`config.mk`:
```
export PLATFORM = asap7
export DESIGN_NAME = fmc_adc_pattern_gen_flat
export DESIGN_NICKNAME = d
export VERILOG_FILES = /design/src/rtl/fmc_adc_pattern_pkg.sv /design/src/rtl/fmc_adc_pattern_gen_if.sv /design/src/rtl/fmc_adc_pattern_chan.sv /design/src/rtl/fmc_adc_pattern_gen.sv /design/src/flat_wrapper.sv
export SDC_FILE = /design/constraint.sdc
export NUM_CORES = 1
export LEC_CHECK = 0
export BUFFER_PORTS_ARGS = -buffer_cell BUFx2_ASAP7_75t_R
export CORE_MARGIN = 1.2
export CORE_UTILIZATION = 45
export CORNER = WC
export DETAILED_ROUTE_END_ITERATION = 10
export PLACE_DENSITY = 0.67
export SETUP_SLACK_MARGIN = 50.0
export SLEW_MARGIN = 30
export SYNTH_ARGS = -nofsm -noshare
export SYNTH_HDL_FRONTEND = slang
export SYNTH_SLANG_ARGS = --single-unit
```
`constraint.sdc`:
```
# times in ps, capacitances in fF
create_clock -name clk_i -period 1830 [get_ports clk_i]
set_input_delay 366 -clock clk_i [delete_from_list [all_inputs] [get_ports clk_i]]
set_output_delay 366 -clock clk_i [all_outputs]
set_load 3 [all_outputs]
```
`src/rtl/fmc_adc_pattern_pkg.sv`:
```
// rtl/fmc_adc_pattern_pkg.sv - shared types, limits and LFSR step for the FMC-ADC pattern generator
package fmc_adc_pattern_pkg;

    typedef enum logic [1:0] {
        TRIANGLE = 2'd0,
        RAMP     = 2'd1,
        CONSTANT = 2'd2,
        LFSR     = 2'd3
    } t_pattern_mode;

    localparam int c_MAX_NCHAN = 8;
    localparam int c_MIN_NCHAN = 1;
    localparam int c_MIN_WIDTH = 8;
    localparam int c_MAX_WIDTH = 16;

    localparam logic [15:0] c_LFSR_TAPS = 16'hB400;

    // Odd channels start counting down.
    localparam logic [c_MAX_NCHAN-1:0] c_DIR_RESET = 8'hAA;

    // Right-shifting Fibonacci form: tap n of the polynomial reads state bit 16-n.
    function automatic logic [15:0] lfsr_next(input logic [15:0] s);
        logic fb;
        fb = 1'b0;
        for (int i = 0; i < 16; i++) begin
            fb = fb ^ (c_LFSR_TAPS[15-i] & s[i]);
        end
        return {fb, s[15:1]};
    endfunction

endpackage

```
`src/rtl/fmc_adc_pattern_gen_if.sv`:
```
// rtl/fmc_adc_pattern_gen_if.sv - configuration and sample bus of the FMC-ADC pattern generator
interface fmc_adc_pattern_gen_if #(
    parameter int g_NCHAN = 4,
    parameter int g_WIDTH = 14
);
    logic                         enable_i;
    logic [1:0]                   mode_i;
    logic [g_WIDTH-1:0]           step_i;
    logic [g_WIDTH-1:0]           limit_i;
    logic [15:0]                  decim_i;
    logic [g_NCHAN*g_WIDTH-1:0]   data_o;
    logic                         valid_o;
    logic [g_NCHAN-1:0]           dir_o;
    logic [31:0]                  sample_cnt_o;
    logic                         cfg_err_o;

    modport master (
        input  enable_i, mode_i, step_i, limit_i, decim_i,
        output data_o, valid_o, dir_o, sample_cnt_o, cfg_err_o
    );

    modport slave (
        output enable_i, mode_i, step_i, limit_i, decim_i,
        input  data_o, valid_o, dir_o, sample_cnt_o, cfg_err_o
    );
endinterface

```
`src/rtl/fmc_adc_pattern_chan.sv`:
```
// rtl/fmc_adc_pattern_chan.sv - one channel's value/direction/LFSR; LFSR built only with FMC_ADC_PATTERN_LFSR_EN
module fmc_adc_pattern_chan
    import fmc_adc_pattern_pkg::*;
#(
    parameter int g_WIDTH = 14
) (
    input  logic                clk_i,
    input  logic                rst_i,
    input  logic [2:0]          k,
    input  logic                tick,
    input  logic                reload,
    input  t_pattern_mode       mode,
    input  logic [g_WIDTH-1:0]  step,
    input  logic [g_WIDTH-1:0]  limit,
    input  logic                err,
    output logic [g_WIDTH-1:0]  sample,
    output logic                dir
);

    logic signed [g_WIDTH-1:0] x_q, x_cur, x_nxt;
    logic                      dir_q, dir_cur, dir_nxt;
    logic signed [g_WIDTH:0]   x_ext, step_ext, limit_ext, up_sum, dn_sum;

    // A mode change restarts the channel, and that restart value is what gets emitted.
    assign x_cur   = reload ? '0 : x_q;
    assign dir_cur = reload ? k[0] : dir_q;
    assign dir     = dir_cur;

    assign x_ext     = {x_cur[g_WIDTH-1], x_cur};
    assign step_ext  = {1'b0, step};
    assign limit_ext = {1'b0, limit};
    assign up_sum    = x_ext + step_ext;
    assign dn_sum    = x_ext - step_ext;

`ifdef FMC_ADC_PATTERN_LFSR_EN
    logic [15:0] lfsr_q, lfsr_cur, seed;

    assign seed     = 16'(k) + 16'd1;
    assign lfsr_cur = reload ? seed : lfsr_q;

    always_ff @(posedge clk_i) begin
        if (rst_i) begin
            lfsr_q <= seed;
        end else if (tick) begin
            lfsr_q <= (mode == LFSR && !err) ? lfsr_next(lfsr_cur) : lfsr_cur;
        end
    end
`else
    logic unused_k;
    assign unused_k = ^k[2:1];
`endif

    always_comb begin
        sample = '0;
        if (!err) begin
            case (mode)
                TRIANGLE, RAMP: sample = x_cur;
                CONSTANT:       sample = limit;
`ifdef FMC_ADC_PATTERN_LFSR_EN
                LFSR:           sample = lfsr_cur[g_WIDTH-1:0];
`else
                LFSR:           sample = '0;
`endif
                default:        sample = '0;
            endcase
        end
    end

    always_comb begin
        x_nxt   = x_cur;
        dir_nxt = dir_cur;
        if (!err) begin
            case (mode)
                TRIANGLE: begin
                    if (!dir_cur) begin
                        if (up_sum > limit_ext) begin
                            dir_nxt = 1'b1;
                            x_nxt   = dn_sum[g_WIDTH-1:0];
                        end else begin
                            x_nxt   = up_sum[g_WIDTH-1:0];
                        end
                    end else begin
                        if (dn_sum < -limit_ext) begin
                            dir_nxt = 1'b0;
                            x_nxt   = up_sum[g_WIDTH-1:0];
                        end else begin
                            x_nxt   = dn_sum[g_WIDTH-1:0];
                        end
                    end
                end
                RAMP:    x_nxt = up_sum[g_WIDTH-1:0];
                default: x_nxt = x_cur;
            endcase
        end
    end

    always_ff @(posedge clk_i) begin
        if (rst_i) begin
            x_q   <= '0;
            dir_q <= k[0];
        end else if (tick) begin
            x_q   <= x_nxt;
            dir_q <= dir_nxt;
        end
    end

endmodule

```
`src/rtl/fmc_adc_pattern_gen.sv`:
```
// rtl/fmc_adc_pattern_gen.sv - N-channel decimated test-pattern source; LFSR mode needs FMC_ADC_PATTERN_LFSR_EN
module fmc_adc_pattern_gen
    import fmc_adc_pattern_pkg::*;
#(
    parameter int g_NCHAN = 4,
    parameter int g_WIDTH = 14
) (
    input  logic                   clk_i,
    input  logic                   rst_i,
    fmc_adc_pattern_gen_if.master  bus
);

    logic [15:0]                 dec_cnt;
    logic                        tick;
    logic                        reload;
    logic                        err_now;
    t_pattern_mode               mode_q;
    t_pattern_mode               mode_now;
    logic [g_NCHAN*g_WIDTH-1:0]  sample_bus;
    logic [g_NCHAN-1:0]          dir_bus;

    logic [g_NCHAN*g_WIDTH-1:0]  data_q;
    logic                        valid_q;
    logic [g_NCHAN-1:0]          dir_q;
    logic [31:0]                 cnt_q;
    logic                        err_q;

    // Equality compare lets a decim_i lowered mid-count run the counter round through 0xFFFF.
    assign tick     = bus.enable_i && (dec_cnt == bus.decim_i);
    assign mode_now = t_pattern_mode'(bus.mode_i);
    assign reload   = tick && (mode_now != mode_q);

`ifdef FMC_ADC_PATTERN_LFSR_EN
    assign err_now = (mode_now == TRIANGLE) && (bus.step_i > bus.limit_i);
`else
    assign err_now = ((mode_now == TRIANGLE) && (bus.step_i > bus.limit_i)) ||
                     (mode_now == LFSR);
`endif

    for (genvar k = 0; k < g_NCHAN; k++) begin : g_chan
        fmc_adc_pattern_chan #(
            .g_WIDTH (g_WIDTH)
        ) u_chan (
            .clk_i  (clk_i),
            .rst_i  (rst_i),
            .k      (3'(k)),
            .tick   (tick),
            .reload (reload),
            .mode   (mode_now),
            .step   (bus.step_i),
            .limit  (bus.limit_i),
            .err    (err_now),
            .sample (sample_bus[k*g_WIDTH +: g_WIDTH]),
            .dir    (dir_bus[k])
        );
    end

    always_ff @(posedge clk_i) begin
        if (rst_i) begin
            dec_cnt <= '0;
        end else if (bus.enable_i) begin
            dec_cnt <= tick ? 16'd0 : dec_cnt + 16'd1;
        end
    end

    always_ff @(posedge clk_i) begin
        if (rst_i) begin
            data_q  <= '0;
            valid_q <= 1'b0;
            dir_q   <= c_DIR_RESET[g_NCHAN-1:0];
            cnt_q   <= '0;
            err_q   <= 1'b0;
            mode_q  <= TRIANGLE;
        end else begin
            valid_q <= tick;
            if (tick) begin
                data_q <= sample_bus;
                dir_q  <= dir_bus;
                cnt_q  <= cnt_q + 32'd1;
                err_q  <= err_now;
                mode_q <= mode_now;
            end
        end
    end

    assign bus.data_o       = data_q;
    assign bus.valid_o      = valid_q;
    assign bus.dir_o        = dir_q;
    assign bus.sample_cnt_o = cnt_q;
    assign bus.cfg_err_o    = err_q;

endmodule

```
`src/flat_wrapper.sv`:
```
// flat-port wrapper written by rule: the top's interface ports become plain ports
module fmc_adc_pattern_gen_flat import fmc_adc_pattern_pkg::*;
#(
    parameter int g_NCHAN = 4,
    parameter int g_WIDTH = 14
)
  (clk_i, rst_i, bus_enable_i, bus_mode_i, bus_step_i, bus_limit_i, bus_decim_i, bus_data_o, bus_valid_o, bus_dir_o, bus_sample_cnt_o, bus_cfg_err_o);
  fmc_adc_pattern_gen_if #(.g_NCHAN(g_NCHAN), .g_WIDTH(g_WIDTH)) bus_i ();
  input  logic clk_i;
  input  logic rst_i;
  input wire logic [$bits(bus_i.enable_i)-1:0] bus_enable_i;
  input wire logic [$bits(bus_i.mode_i)-1:0] bus_mode_i;
  input wire logic [$bits(bus_i.step_i)-1:0] bus_step_i;
  input wire logic [$bits(bus_i.limit_i)-1:0] bus_limit_i;
  input wire logic [$bits(bus_i.decim_i)-1:0] bus_decim_i;
  output wire logic [$bits(bus_i.data_o)-1:0] bus_data_o;
  output wire logic [$bits(bus_i.valid_o)-1:0] bus_valid_o;
  output wire logic [$bits(bus_i.dir_o)-1:0] bus_dir_o;
  output wire logic [$bits(bus_i.sample_cnt_o)-1:0] bus_sample_cnt_o;
  output wire logic [$bits(bus_i.cfg_err_o)-1:0] bus_cfg_err_o;
  assign bus_i.enable_i = bus_enable_i;
  assign bus_i.mode_i = bus_mode_i;
  assign bus_i.step_i = bus_step_i;
  assign bus_i.limit_i = bus_limit_i;
  assign bus_i.decim_i = bus_decim_i;
  assign bus_data_o = bus_i.data_o;
  assign bus_valid_o = bus_i.valid_o;
  assign bus_dir_o = bus_i.dir_o;
  assign bus_sample_cnt_o = bus_i.sample_cnt_o;
  assign bus_cfg_err_o = bus_i.cfg_err_o;
  fmc_adc_pattern_gen #(.g_NCHAN(g_NCHAN), .g_WIDTH(g_WIDTH)) u_core (.clk_i(clk_i), .rst_i(rst_i), .bus(bus_i));
endmodule
```
==> qor.txt, run 1 <==
RUN STATUS
-----------------------------------------------------------------------------------------------------
Outcome                                                                                     completed

SYNTH
-----------------------------------------------------------------------------------------------------
Synthesized area                                                                             337 um^2
Syn avg cell area                                                                          0.120 um^2
Number of synthesis warnings                                                                        1
Simple-gate share of the synthesized area                                                       22.7%
Most used flip-flop cell after synthesis                                                     DFFHQNx1
Xor-xnor portion of the synthesized cell area                                                   12.8%
Sequential cell area fraction in the yosys report                                               14.9%
Count of cell types in the netlist                                                                 41
Top cells by area, synth                                                                 DFFHQNx1 (15%), XNOR2x2 (12%), BUFx2 (5.0%)
Post-synthesis share of cell area spent on full adders, half adders and majority gates          4.33%
Net count after synthesis                                                                       2,859
Portion of synthesized cell area occupied by the leading cell type                              14.9%
Complex-gate fraction of the synthesized area                                                   36.9%
Combinational family with the most area after synthesis                                  compound AO/OA/AOI/OAI gates
Instance count of the mapped netlist                                                            2,802
Share of async-settable or async-resettable flops after synthesis                                  0%
Flops & latches, synth                                                                            172
Biggest area consumer among synthesized cells                                                DFFHQNx1

CLOCK TREE
-----------------------------------------------------------------------------------------------------
Buffer depth of the longest clock path                                                              2
Count of H-tree levels built during CTS                                                             4
Clock buffers created by TritonCTS                                                                 17
Hold bufs inserted after CTS                                                                        0
Quantity of gates resized following cts                                                             0
Post-CTS setup repair buffer count                                                                  0
Clock edge transition at the registers on the reported setup and hold paths                     23 ps
TritonCTS clock tree                                                                             done
Clock latency at the later pin of the worst-skew pair                                          126 ps
Number of sinks handled by clock tree synthesis                                                   172
Clock tree root buffer cell                                                                     BUFx8

FLOORPLAN
-----------------------------------------------------------------------------------------------------
Die area                                                                                     887 um^2
Floorplan die width                                                                           29.8 um
Top Ports                                                                                         143
Core Box Area                                                                                738 um^2
Effective utilization at floorplan                                                              45.7%
Row cnt                                                                                           100
Chip Height                                                                                   29.8 um

STA
-----------------------------------------------------------------------------------------------------
Number of setup violations in the final report                                                      0
Transition time at the pin with the least slew margin                                          230 ps
F_max                                                                                       0.646 GHz
Setup repair after global routing missed its margin                                             false
Final Max Slew Viols                                                                                0
Tightest slew margin relative to the limit                                                      28.0%
Sum Neg Setup Slack                                                                              0 ps
Worst-case clock skew                                                                         13.1 ps
Tmin final                                                                                    1549 ps
Final cycle utilization of the critical path                                                    84.6%
Number of hold violations in the final report                                                       0
Worst Hold Margin                                                                             76.9 ps

ROUTE
-----------------------------------------------------------------------------------------------------
Wire length on M3                                                                             5490 um
M4 WL post-DR                                                                                 2070 um
Detailed-route wire length                                                                  12,000 um
Total routed wire length on the M2 layer                                                      3580 um
Number of vias per cell                                                                          9.79
Violation count after the first detailed-route iteration                                          842
Drc violations                                                                                      0
Post-detailed-route wirelength per cell                                                       3.90 um
Total via count in the routed design                                                           30,100
Number of detailed-routing iterations run before antenna repair                                     6
Post-detailed-route count of antenna-violating nets                                                 0

GLOBAL ROUTING
-----------------------------------------------------------------------------------------------------
Total gr overflow                                                                                   0
First-pass GRT wire length                                                                  16,500 um
Vias in the first global route                                                                 25,500
Maximum number of pins on one net before global-route repair                                       57
All-layer global routing usage                                                                  15.4%

PWR
-----------------------------------------------------------------------------------------------------
Cell-internal power                                                                          0.179 mW
PD cells                                                                                  796 nW/um^2
Switching power share of the total                                                              35.2%
Fraction of power consumed by the clock network                                                 38.9%
Switching power of the nets                                                                 0.0996 mW
Maximum ir drop on the vdd rail                                                              0.705 mV
Part of the power in registers                                                                  31.3%
Comb pwr share                                                                                  29.8%
Total leakage power                                                                           4560 nW

CRITICAL PATH
-----------------------------------------------------------------------------------------------------
Cell with the largest stage delay on the worst path                                            OA31x2
Worst-path maximum fanout                                                                          20
Crit Reg-Reg Endpoint                                                                    u_core.g_chan[2].u_chan.x_q[4]
Critical path's largest stage delay                                                             94 ps
Element type at the critical path start                                                     input pin
Number of cells on the worst reg-to-reg path                                                       20
Critical path, cell by cell                                                              BUFx2 > XOR2x2 > AND2x2 > OR3x1 > OR3x1 > NAND2x1 > FAx1 > OA22x2 > AO22x1 > AO32x1 > AND5x1 > OA21x2 > OR4x1 > XNOR2x2 > OR4x1 > AO221x1 > AO31x2 > OA31x2 > OR2x2 > OA211x2 > OA21x2
R2R setup slack                                                                                437 ps
Setup Crit Path Kind                                                                     input pin to flip-flop
Required time reported for the critical path endpoint                                         1935 ps
Startpoint of the worst register-to-register path                                        u_core.dec_cnt[10]
CP Data Arrival Time                                                                          1654 ps
Kind of end point of the critical path                                                      flip-flop

FINAL LAYOUT
-----------------------------------------------------------------------------------------------------
Commonest cells after routing, fill and taps aside                                       INVx1 (254), XNOR2x2 (250), BUFx2 (188)
Commonest non-fill, non-tap cell in the layout                                                  INVx1
Layout-stage area growth over the synthesis result                                              5.34%
Layout filler cell count                                                                        3,631
Final #Nets                                                                                     2,865
Share of final-layout standard cells stronger than drive strength 1                             45.1%
Final antenna diode count                                                                           0

MIN PATH
-----------------------------------------------------------------------------------------------------
Startpoint of the worst hold path                                                        u_core.bus.data_o[54]
Min-Delay Path Class                                                                     flip-flop to flip-flop
Min-Delay Endpoint                                                                       u_core.bus.data_o[54]
Worst hold path cell count                                                                          1

PLACED DESIGN
-----------------------------------------------------------------------------------------------------
Final HPWL DP                                                                                 8970 um
Final RePlAce weighted congestion                                                               0.680
Quantity of I/O buffers inserted on ports                                                         142

JOB
-----------------------------------------------------------------------------------------------------
Max-Cap Viols                                                                                       0

-- power by group through the flow --
stage / Sequential [mW] / Combinational [mW] / Clock, mW
after floorplan: 0.0914 / 0.0673 / 0
after global placement: 0.0915 / 0.0799 / 0
after detailed placement: 0.0915 / 0.0813 / 0
after CTS: 0.0885 / 0.0815 / 0.110
after global routing: 0.0884 / 0.0856 / 0.113
final: 0.0884 / 0.0844 / 0.110
-- flip-flops by register name, summed over array words and instances (netlist names), 2 cells and up --
register and flops:
u_core.g_chan.u_chan.x_q 56, u_core.g_chan.u_chan.dir_q 4, u_core.bus.dir_o 4, u_core.mode_q 2
u_core.bus.data_o 56, u_core.dec_cnt 16, u_core.bus.sample_cnt_o 32
-- layer usage --
| layer | vias up | GRT usage (%) | part of all wire, % |
|---|---|---|---|
| M7 | - | 0 | 0.025 |
| M6 | 2 | 0.397 | 0.48 |
| M5 | 39 | 5.85 | 6.4 |
| M4 | 598 | 7.11 | 17 |
| M3 | 3214 | 30.4 | 46 |
| M2 | 16100 | 32.0 | 30 |
| M1 | 10100 | - | - |
-- worst max-delay path: cells and delay by family --
family	cells	cell delay [ps]
AND/OR/NAND/NOR	8	536
AO/OA/AOI/OAI	9	491
XOR/XNOR	2	104
adder cells (fa/ha/maj)	1	85
buffers and inverters	1	52
-- cells in the mapped netlist, types with 91 or more instances --
cell type,instances
AO21x1,138
OA211x2,97
NOR2x1,97
NAND2x1,163
BUFx2,233
OA21x2,157
AND2x2,136
OR2x2,98
INVx1,255
OR3x1,101
MAJx2,99
DFFHQNx1,172
OAI21x1,91
XNOR2x2,250
-- worst max-delay path by stage --
stage / from / endpoint / slack (ps) / cells past startpoint
floorplan: bus_mode_i[0] / u_core.g_chan[2].u_chan.x_q[12] / 183 / 26
CTS: bus_decim_i[10] / u_core.g_chan[2].u_chan.x_q[4] / 310 / 21
global placement: bus_mode_i[0] / u_core.g_chan[3].u_chan.x_q[4] / 174 / 22
global route: bus_mode_i[0] / u_core.g_chan[2].u_chan.x_q[4] / 276 / 21
finish: bus_mode_i[0] / u_core.g_chan[2].u_chan.x_q[4] / 281 / 21
detailed placement: bus_decim_i[10] / u_core.g_chan[2].u_chan.x_q[4] / 198 / 21
-- area by class of cell --
type | count | area (um^2) | area share [%]
well taps | 251 | 7.32 | 2.06
repair buffers | 220 | 17.9 | 5.04
multi-input cells | 2142 | 259 | 72.9
flip-flops and latches | 172 | 50.2 | 14.1
clock inverters | 15 | 4.42 | 1.24
clock buffers | 17 | 5.31 | 1.49
inverters | 255 | 11.2 | 3.15
-- through the flow --
step / worst slack (ps) / std cells / cell area, um^2 / utilization (%) / power (mW)
final: 281 / 3072 / 355 / 48.2 / 0.283
after global routing: 276 / 3072 / 355 / 48.2 / 0.287
after CTS: 310 / 3064 / 354 / 47.9 / 0.280
after detailed placement: 198 / 3032 / 344 / 46.6 / 0.173
after global placement: 174 / 3015 / 342 / 46.4 / 0.171
after floorplan: 183 / 2802 / 337 / - / 0.159
-- logic make-up after synthesis --
kind of cell               count (synthesis)
AOI/OAI and AO/OA                        936
xor gates and xnor gates                 270
adders and majority gates                107
buffers and inverters                    488
DFF                                      172
and+or+nand+nor                          829
(Power assumes the default switching activity.)
==> run 2, diff against run 1 <==
--- a/config.mk
+++ b/config.mk
@@ -10,7 +10,7 @@
 export CORE_UTILIZATION = 45
 export CORNER = WC
 export DETAILED_ROUTE_END_ITERATION = 10
-export PLACE_DENSITY = 0.67
+export PLACE_DENSITY = 0.69
 export SETUP_SLACK_MARGIN = 50.0
 export SLEW_MARGIN = 30
 export SYNTH_ARGS = -nofsm -noshare
==> constraint.sdc (replaced) <==
# times in ps, capacitances in fF
create_clock -name clk_i -period 1420 [get_ports clk_i]
set_input_delay 284 -clock clk_i [delete_from_list [all_inputs] [get_ports clk_i]]
set_output_delay 284 -clock clk_i [all_outputs]
set_load 3 [all_outputs]
==> run 2 against run 1 <==
  * Design area rose by 1.4%
  * Critical endpoint is now u_core.g_chan[0].u_chan.x_q[2]
  * Critical path type unchanged
  * Largest power group unchanged
  * Via count increased by 1.2%
  * Clock skew grew 12 ps
==> qor.txt, run 2 (same netlist as run 1, synthesis figures left out) <==
CRITICAL PATH
------------------------------------------------------------------------------------------
Worst-path maximum fanout                                                               22   +10%
Cell family contributing the most delay on the critical path                  simple AND/OR/NAND/NOR gates
Cell with the largest stage delay on the worst path                                  OR5x1
Kind of end point of the critical path                                           flip-flop
Buffers plus inverters on the worst setup path                                           4   +3
Required time reported for the critical path endpoint                              1522 ps   -413 ps
Critical path's largest stage delay                                                  92 ps   -3 ps
Setup Crit Path Kind                                                          input pin to flip-flop
Critical path, cell by cell                                                   BUFx2 > XOR2x2 > AND4x1 > AND4x1 > BUFx2 > BUFx3 > AO31x2 > XNOR2x2 > OR5x1 > OA21x2 > XNOR2x2 > OA22x2 > AND3x1 > AND5x1 > AO221x1 > OR3x1 > BUFx2 > AND4x1 > AOI211x1 > OA211x2
CP Data Arrival Time                                                               1427 ps   -226 ps
Element type at the critical path start                                          input pin

STA
------------------------------------------------------------------------------------------
Tightest slew margin relative to the limit                                           32.0%   +4.0 points
Tmin final                                                                         1325 ps
F_max                                                                            0.754 GHz
Worst Hold Margin                                                                  75.6 ps   -1.28 ps
Setup repair after global routing missed its margin                                  false
Final Max Slew Viols                                                                     0   unchanged
Final cycle utilization of the critical path                                         93.3%
Number of setup violations in the final report                                           0   unchanged
Transition time at the pin with the least slew margin                               217 ps   -12.8 ps
Worst-case clock skew                                                              25.3 ps   +12.1 ps
Number of hold violations in the final report                                            0   unchanged
Setup ws final                                                                     94.6 ps   -187 ps

FINAL LAYOUT
------------------------------------------------------------------------------------------
Commonest cells after routing, fill and taps aside                            BUFx2 (262), INVx1 (253), XNOR2x2 (250)
Commonest non-fill, non-tap cell in the layout                                       BUFx2
Final antenna diode count                                                                0   unchanged
Utilization of the core after routing                                                48.8%   +0.66 points
Fin cells                                                                            3,143   +2.3%
Layout filler cell count                                                             3,601   -0.83%
Layout-stage area growth over the synthesis result                                   6.78%
Area of all placed cells without fillers                                          360 um^2   +1.4%
Final #Nets                                                                          2,936   +2.5%
Share of final-layout standard cells stronger than drive strength 1                  46.7%   +1.6 points

GLOBAL ROUTING
------------------------------------------------------------------------------------------
Vias in the first global route                                                      25,900   +1.5%
Total gr overflow                                                                        0   unchanged
Maximum number of pins on one net before global-route repair                            55   -3.5%
First-pass GRT wire length                                                       16,300 um   -0.91%
All-layer global routing usage                                                       15.1%   -0.34 points

ROUTE
------------------------------------------------------------------------------------------
Detailed-route wire length                                                       11,700 um   -2.3%
Post-detailed-route wirelength per cell                                            3.72 um   -4.5%
Wire length on M3                                                                  5460 um   -0.56%
Violation count after the first detailed-route iteration                               758   -10%
Number of vias per cell                                                               9.69   -1.0%
Total via count in the routed design                                                30,400   +1.2%
Number of detailed-routing iterations run before antenna repair                          4   -2
Post-detailed-route count of antenna-violating nets                                      0   unchanged
Total routed wire length on the M2 layer                                           3650 um   +1.9%
M4 WL post-DR                                                                      2060 um   -0.58%
Drc violations                                                                           0   unchanged

PWR
------------------------------------------------------------------------------------------
PD cells                                                                      1000 nW/um^2   +26%
Total leakage power                                                                4640 nW   +1.7%
Maximum ir drop on the vdd rail                                                    1.01 mV   +44%

CLOCK TREE
------------------------------------------------------------------------------------------
Clock buffers created by TritonCTS                                                      17   unchanged
Clock latency at the later pin of the worst-skew pair                               134 ps   +8 ps
Hold bufs inserted after CTS                                                             0   unchanged
Clock tree root buffer cell                                                          BUFx8
Quantity of gates resized following cts                                                  0   unchanged
Buffer depth of the longest clock path                                                   2   unchanged
Post-CTS setup repair buffer count                                                       0   unchanged
Clock edge transition at the registers on the reported setup and hold paths          24 ps   about the same
Number of sinks handled by clock tree synthesis                                        172   unchanged
Count of H-tree levels built during CTS                                                  4   unchanged
TritonCTS clock tree                                                                  done

PLACED DESIGN
------------------------------------------------------------------------------------------
Quantity of I/O buffers inserted on ports                                              142   unchanged
Dpl ws                                                                            -2.32 ps   -200 ps
Final RePlAce weighted congestion                                                    0.668   -1.8%
Final HPWL DP                                                                      8980 um   about the same
Instance area after placement                                                     350 um^2   +1.8%
DP Cell Count                                                                        3,109   +2.5%

FLOORPLAN
------------------------------------------------------------------------------------------
Core Box Area                                                                     738 um^2   unchanged
Chip Height                                                                        29.8 um   unchanged
Top Ports                                                                              143   unchanged
Row cnt                                                                                100   unchanged
Floorplan die width                                                                29.8 um   unchanged
Effective utilization at floorplan                                                   45.7%   unchanged
Die area                                                                          887 um^2   unchanged

RUN STATUS
------------------------------------------------------------------------------------------
Outcome                                                                          completed

JOB
------------------------------------------------------------------------------------------
Max-Cap Viols                                                                            0   unchanged

MIN PATH
------------------------------------------------------------------------------------------
Min-Delay Path Class                                                          flip-flop to flip-flop

run 2: cell count changes in the layout (fill, tap and decap cells not counted), moves of 2 or more:
| cell | change |
|---|---|
| CKINVDCx5p33 | -2 |
| NAND2x2 | +2 |
| CKINVDCx8 | +3 |
| BUFx16f | -2 |
| BUFx2 | +74 |
| NAND2x1 | -2 |
| INVx13 | -2 |
| BUFx12 | -2 |
| CKINVDCx9p33 | +2 |
| BUFx5 | +2 |
| CKINVDCx10 | -2 |
run 2: cell type report:
class                      count  area [um^2]  share of cell area (%)
timing repair buffer         291         22.3                    6.19
sequential                   172         50.2                    13.9
clock buffer                  17         5.31                    1.47
multi-input combinational   2142          260                    72.0
clock inverter                15         4.49                    1.25
tap                          251         7.32                    2.03
inverter                     255         11.2                    3.12
run 2: final timing paths:
| check | start | to | slack (ps) | cells past startpoint |
|---|---|---|---|---|
| max | bus_decim_i[4] | u_core.g_chan[0].u_chan.x_q[2] | 95 | 20 |
| min | u_core.g_chan[0].u_chan.dir_q | u_core.g_chan[0].u_chan.dir_q | 76 | 1 |
| max reg2reg | u_core.dec_cnt[8] | u_core.g_chan[2].u_chan.x_q[4] | 161 | 21 |
| min reg2reg | u_core.g_chan[0].u_chan.dir_q | u_core.g_chan[0].u_chan.dir_q | 76 | 1 |
run 2: through the flow:
| step | setup TNS [ps] | total power, mW |
|---|---|---|
| after floorplan | -130 | 0.204 |
| after global placement | 0 | 0.221 |
| after detailed placement | -2.32 | 0.223 |
| after CTS | 0 | 0.359 |
| after global routing | 0 | 0.367 |
| final | 0 | 0.362 |
run 2: power breakdown:
group / internal [mW] / leakage, nW / switching, mW
Combinational: 0.0445 / 4050 / 0.0597
Sequential: 0.113 / 434 / 0.000228
Clock: 0.0730 / 162 / 0.0663
Total: 0.231 / 4640 / 0.126
run 2: routing by layer:
metal,GRT usage (%),share of wire [%],vias up
M1,-,-,10300
M2,31.9,31,16500
M3,30.2,47,3248
M4,7.40,18,441
M5,4.16,4.3,16
M6,0.0753,0.15,2
M7,0.0187,0.0086,-
==> run 3, diff against run 2 <==
--- a/config.mk
+++ b/config.mk
@@ -11,6 +11,7 @@
 export CORNER = WC
 export DETAILED_ROUTE_END_ITERATION = 10
 export PLACE_DENSITY = 0.69
+export REMOVE_ABC_BUFFERS = 1
 export SETUP_SLACK_MARGIN = 50.0
 export SLEW_MARGIN = 30
 export SYNTH_ARGS = -nofsm -noshare
==> run 3 against run 2 <==
  * Die area stayed put
  * Sequential share of layout area is 0.051 points lower
  * Sequential power about the same
  * Utilization up 0.18 points
  * Maximum frequency decreased by 1.1%
  * Combinational power is essentially flat
  * Total power up 2.3%
  * Clock power grew 6%
  * First-iteration DRC count increased by 10%
  * Register-to-register slack got worse by 14 ps
  * Clock-buffer cell count up 3
  * Routed wire length down 3.2%
==> qor.txt, run 3 (same netlist as run 1, synthesis figures left out) <==
FINAL LAYOUT
------------------------------------------------------------------------------------------
Commonest non-fill, non-tap cell in the layout                                       BUFx2
Area of all placed cells without fillers                                          362 um^2   +0.37%
Utilization of the core after routing                                                49.0%   +0.18 points
Final #Nets                                                                          2,957   +0.72%
Share of final-layout standard cells stronger than drive strength 1                  46.9%   +0.25 points
Layout-stage area growth over the synthesis result                                   7.17%
Commonest cells after routing, fill and taps aside                            BUFx2 (273), INVx1 (252), XNOR2x2 (250)
Final antenna diode count                                                                0   unchanged

CLOCK TREE
------------------------------------------------------------------------------------------
Clock latency at the later pin of the worst-skew pair                               124 ps   -11 ps
Clock buffers created by TritonCTS                                                      17   unchanged
Quantity of gates resized following cts                                                  0   unchanged
Clock tree root buffer cell                                                          BUFx8
Buffer depth of the longest clock path                                                   2   unchanged
Hold bufs inserted after CTS                                                             0   unchanged
Count of H-tree levels built during CTS                                                  4   unchanged
Number of sinks handled by clock tree synthesis                                        172   unchanged
Clock edge transition at the registers on the reported setup and hold paths          23 ps   about the same
Post-CTS setup repair buffer count                                                       0   unchanged
TritonCTS clock tree                                                                  done

STA
------------------------------------------------------------------------------------------
Final Max Slew Viols                                                                     0   unchanged
Setup repair after global routing missed its margin                                  false
F_max                                                                            0.746 GHz   -1.1%
Worst Hold Margin                                                                  77.3 ps   +1.68 ps
Number of hold violations in the final report                                            0   unchanged
Tmin final                                                                         1340 ps   +14.6 ps
Setup ws final                                                                     80.0 ps   -14.6 ps
Final cycle utilization of the critical path                                         94.4%   +1.0 points
Worst-case clock skew                                                              9.68 ps   -15.6 ps
Number of setup violations in the final report                                           0   unchanged
Tightest slew margin relative to the limit                                           28.4%   -3.6 points
Transition time at the pin with the least slew margin                               229 ps   +11.6 ps

MIN PATH
------------------------------------------------------------------------------------------
Min-Delay Path Class                                                          flip-flop to flip-flop

JOB
------------------------------------------------------------------------------------------
Max-Cap Viols                                                                            0   unchanged

CRITICAL PATH
------------------------------------------------------------------------------------------
Cell with the largest stage delay on the worst path                                 AO21x1
Kind of end point of the critical path                                           flip-flop
Start point of the critical path                                              bus_decim_i[12]
Critical path endpoint                                                        u_core.g_chan[0].u_chan.x_q[6]
CP Data Arrival Time                                                               1431 ps   +4 ps
Number of cells on the worst reg-to-reg path                                            22   +4.8%
R2R setup slack                                                                     147 ps   -14 ps
Startpoint of the worst register-to-register path                             u_core.dec_cnt[10]
Setup Crit Path Kind                                                          input pin to flip-flop
Worst-path maximum fanout                                                               12   -45%
Critical path, cell by cell                                                   BUFx2 > XOR2x2 > AND4x1 > AND4x1 > BUFx2 > AO31x2 > AND2x2 > FAx1 > OA211x2 > AO21x1 > AO32x1 > AO32x1 > AO31x2 > AO221x1 > AND2x2 > XNOR2x2 > OR3x1 > OR3x1 > OAI21x1 > AO21x1 > AO221x1 > OA211x2
Critical path's largest stage delay                                                  98 ps   +7 ps
Required time reported for the critical path endpoint                              1511 ps   -11 ps
Element type at the critical path start                                          input pin
Crit Reg-Reg Endpoint                                                         u_core.g_chan[2].u_chan.x_q[7]

ROUTE
------------------------------------------------------------------------------------------
Total via count in the routed design                                                30,400   -0.14%
Total routed wire length on the M2 layer                                           3710 um   +1.8%
Number of detailed-routing iterations run before antenna repair                          5   +1
Post-detailed-route wirelength per cell                                            3.58 um   -3.9%
Violation count after the first detailed-route iteration                               836   +10%
Detailed-route wire length                                                       11,300 um   -3.2%
Wire length on M3                                                                  5160 um   -5.6%
Drc violations                                                                           0   unchanged
M4 WL post-DR                                                                      1780 um   -13%
Post-detailed-route count of antenna-violating nets                                      0   unchanged
Number of vias per cell                                                               9.61   -0.81%

PWR
------------------------------------------------------------------------------------------
Maximum ir drop on the vdd rail                                                   0.932 mV   -8.0%
Final Total Pwr                                                                   0.370 mW   +2.3%
PD cells                                                                      1020 nW/um^2   +1.9%
Total leakage power                                                                4680 nW   +0.85%

FLOORPLAN
------------------------------------------------------------------------------------------
Top Ports                                                                              143   unchanged
Floorplan die width                                                                29.8 um   unchanged
Effective utilization at floorplan                                                   45.7%   unchanged
Core Box Area                                                                     738 um^2   unchanged
Chip Height                                                                        29.8 um   unchanged
Row cnt                                                                                100   unchanged
Die area                                                                          887 um^2   unchanged

GLOBAL ROUTING
------------------------------------------------------------------------------------------
First-pass GRT wire length                                                       15,900 um   -2.5%
Maximum number of pins on one net before global-route repair                            56   +1.8%
All-layer global routing usage                                                       14.6%   -0.49 points
Total gr overflow                                                                        0   unchanged
Vias in the first global route                                                      25,700   -0.60%

PLACED DESIGN
------------------------------------------------------------------------------------------
Final RePlAce weighted congestion                                                    0.692   +3.7%
Dpl ws                                                                            -27.1 ps   -24.8 ps
Quantity of I/O buffers inserted on ports                                              142   unchanged
Instance area after placement                                                     351 um^2   +0.20%
Final HPWL DP                                                                      8570 um   -4.5%

RUN STATUS
------------------------------------------------------------------------------------------
Outcome                                                                          completed

[run 3: cell count changes in the layout (fill, tap and decap cells not counted), sizes merged]
cell     before  now
CKINVDC      11    9
INV         259  258
BUF         308  332
[run 3: power by group]
| part | switching, mW | internal (mW) |
|---|---|---|
| clock network | 0.0617 | 0.0855 |
| registers | 0.000220 | 0.113 |
| logic | 0.0594 | 0.0451 |
[run 3: area by class of cell]
cell class | instances | area (um^2)
clock buffers | 20 | 6.62
clock inverters | 12 | 3.22
fillers | 3711 | 376
inverters | 255 | 11.2
multi-input cells | 2142 | 259
flip-flops and latches | 172 | 50.2
well taps | 251 | 7.32
repair buffers | 312 | 24.0
[run 3: routing by layer]
metal / track usage (%) / share of wire [%] / vias up
M1: - / - / 10300
M2: 32.4 / 33 / 16400
M3: 28.4 / 46 / 3220
M4: 5.24 / 16 / 487
M5: 5.28 / 5.6 / 15
M6: 0.00685 / 0.053 / 6
M7: 0.250 / 0.18 / -
[run 3: metrics by stage]
step,cells,setup TNS [ps]
6_report,3164,0
5_1_grt,3164,0
4_1_cts,3158,0
3_5_place_dp,3126,-192
3_3_place_gp,3122,-16.9
2_1_floorplan,2569,-29131
[run 3: how the worst min path moves through the flow]
stage | from | to | slack [ps] | cells past startpoint
after global routing | u_core.bus.data_o[41] | u_core.bus.data_o[41] | 79 | 1
after CTS | u_core.g_chan[0].u_chan.dir_q | u_core.g_chan[0].u_chan.dir_q | 76 | 1
final | u_core.bus.data_o[53] | u_core.bus.data_o[53] | 77 | 1
after global placement | u_core.g_chan[0].u_chan.dir_q | u_core.g_chan[0].u_chan.dir_q | 76 | 1
after floorplan | u_core.g_chan[0].u_chan.dir_q | u_core.g_chan[0].u_chan.dir_q | 73 | 1
after detailed placement | u_core.g_chan[0].u_chan.dir_q | u_core.g_chan[0].u_chan.dir_q | 76 | 1
[run 3: critical path: cells and delay by family]
| family | cells | cell delay (ps) |
|---|---|---|
| XOR/XNOR | 2 | 89 |
| AND/OR/NAND/NOR | 6 | 315 |
| adder cells (fa/ha/maj) | 1 | 43 |
| AO/OA/AOI/OAI | 11 | 602 |
| buffers and inverters | 2 | 92 |
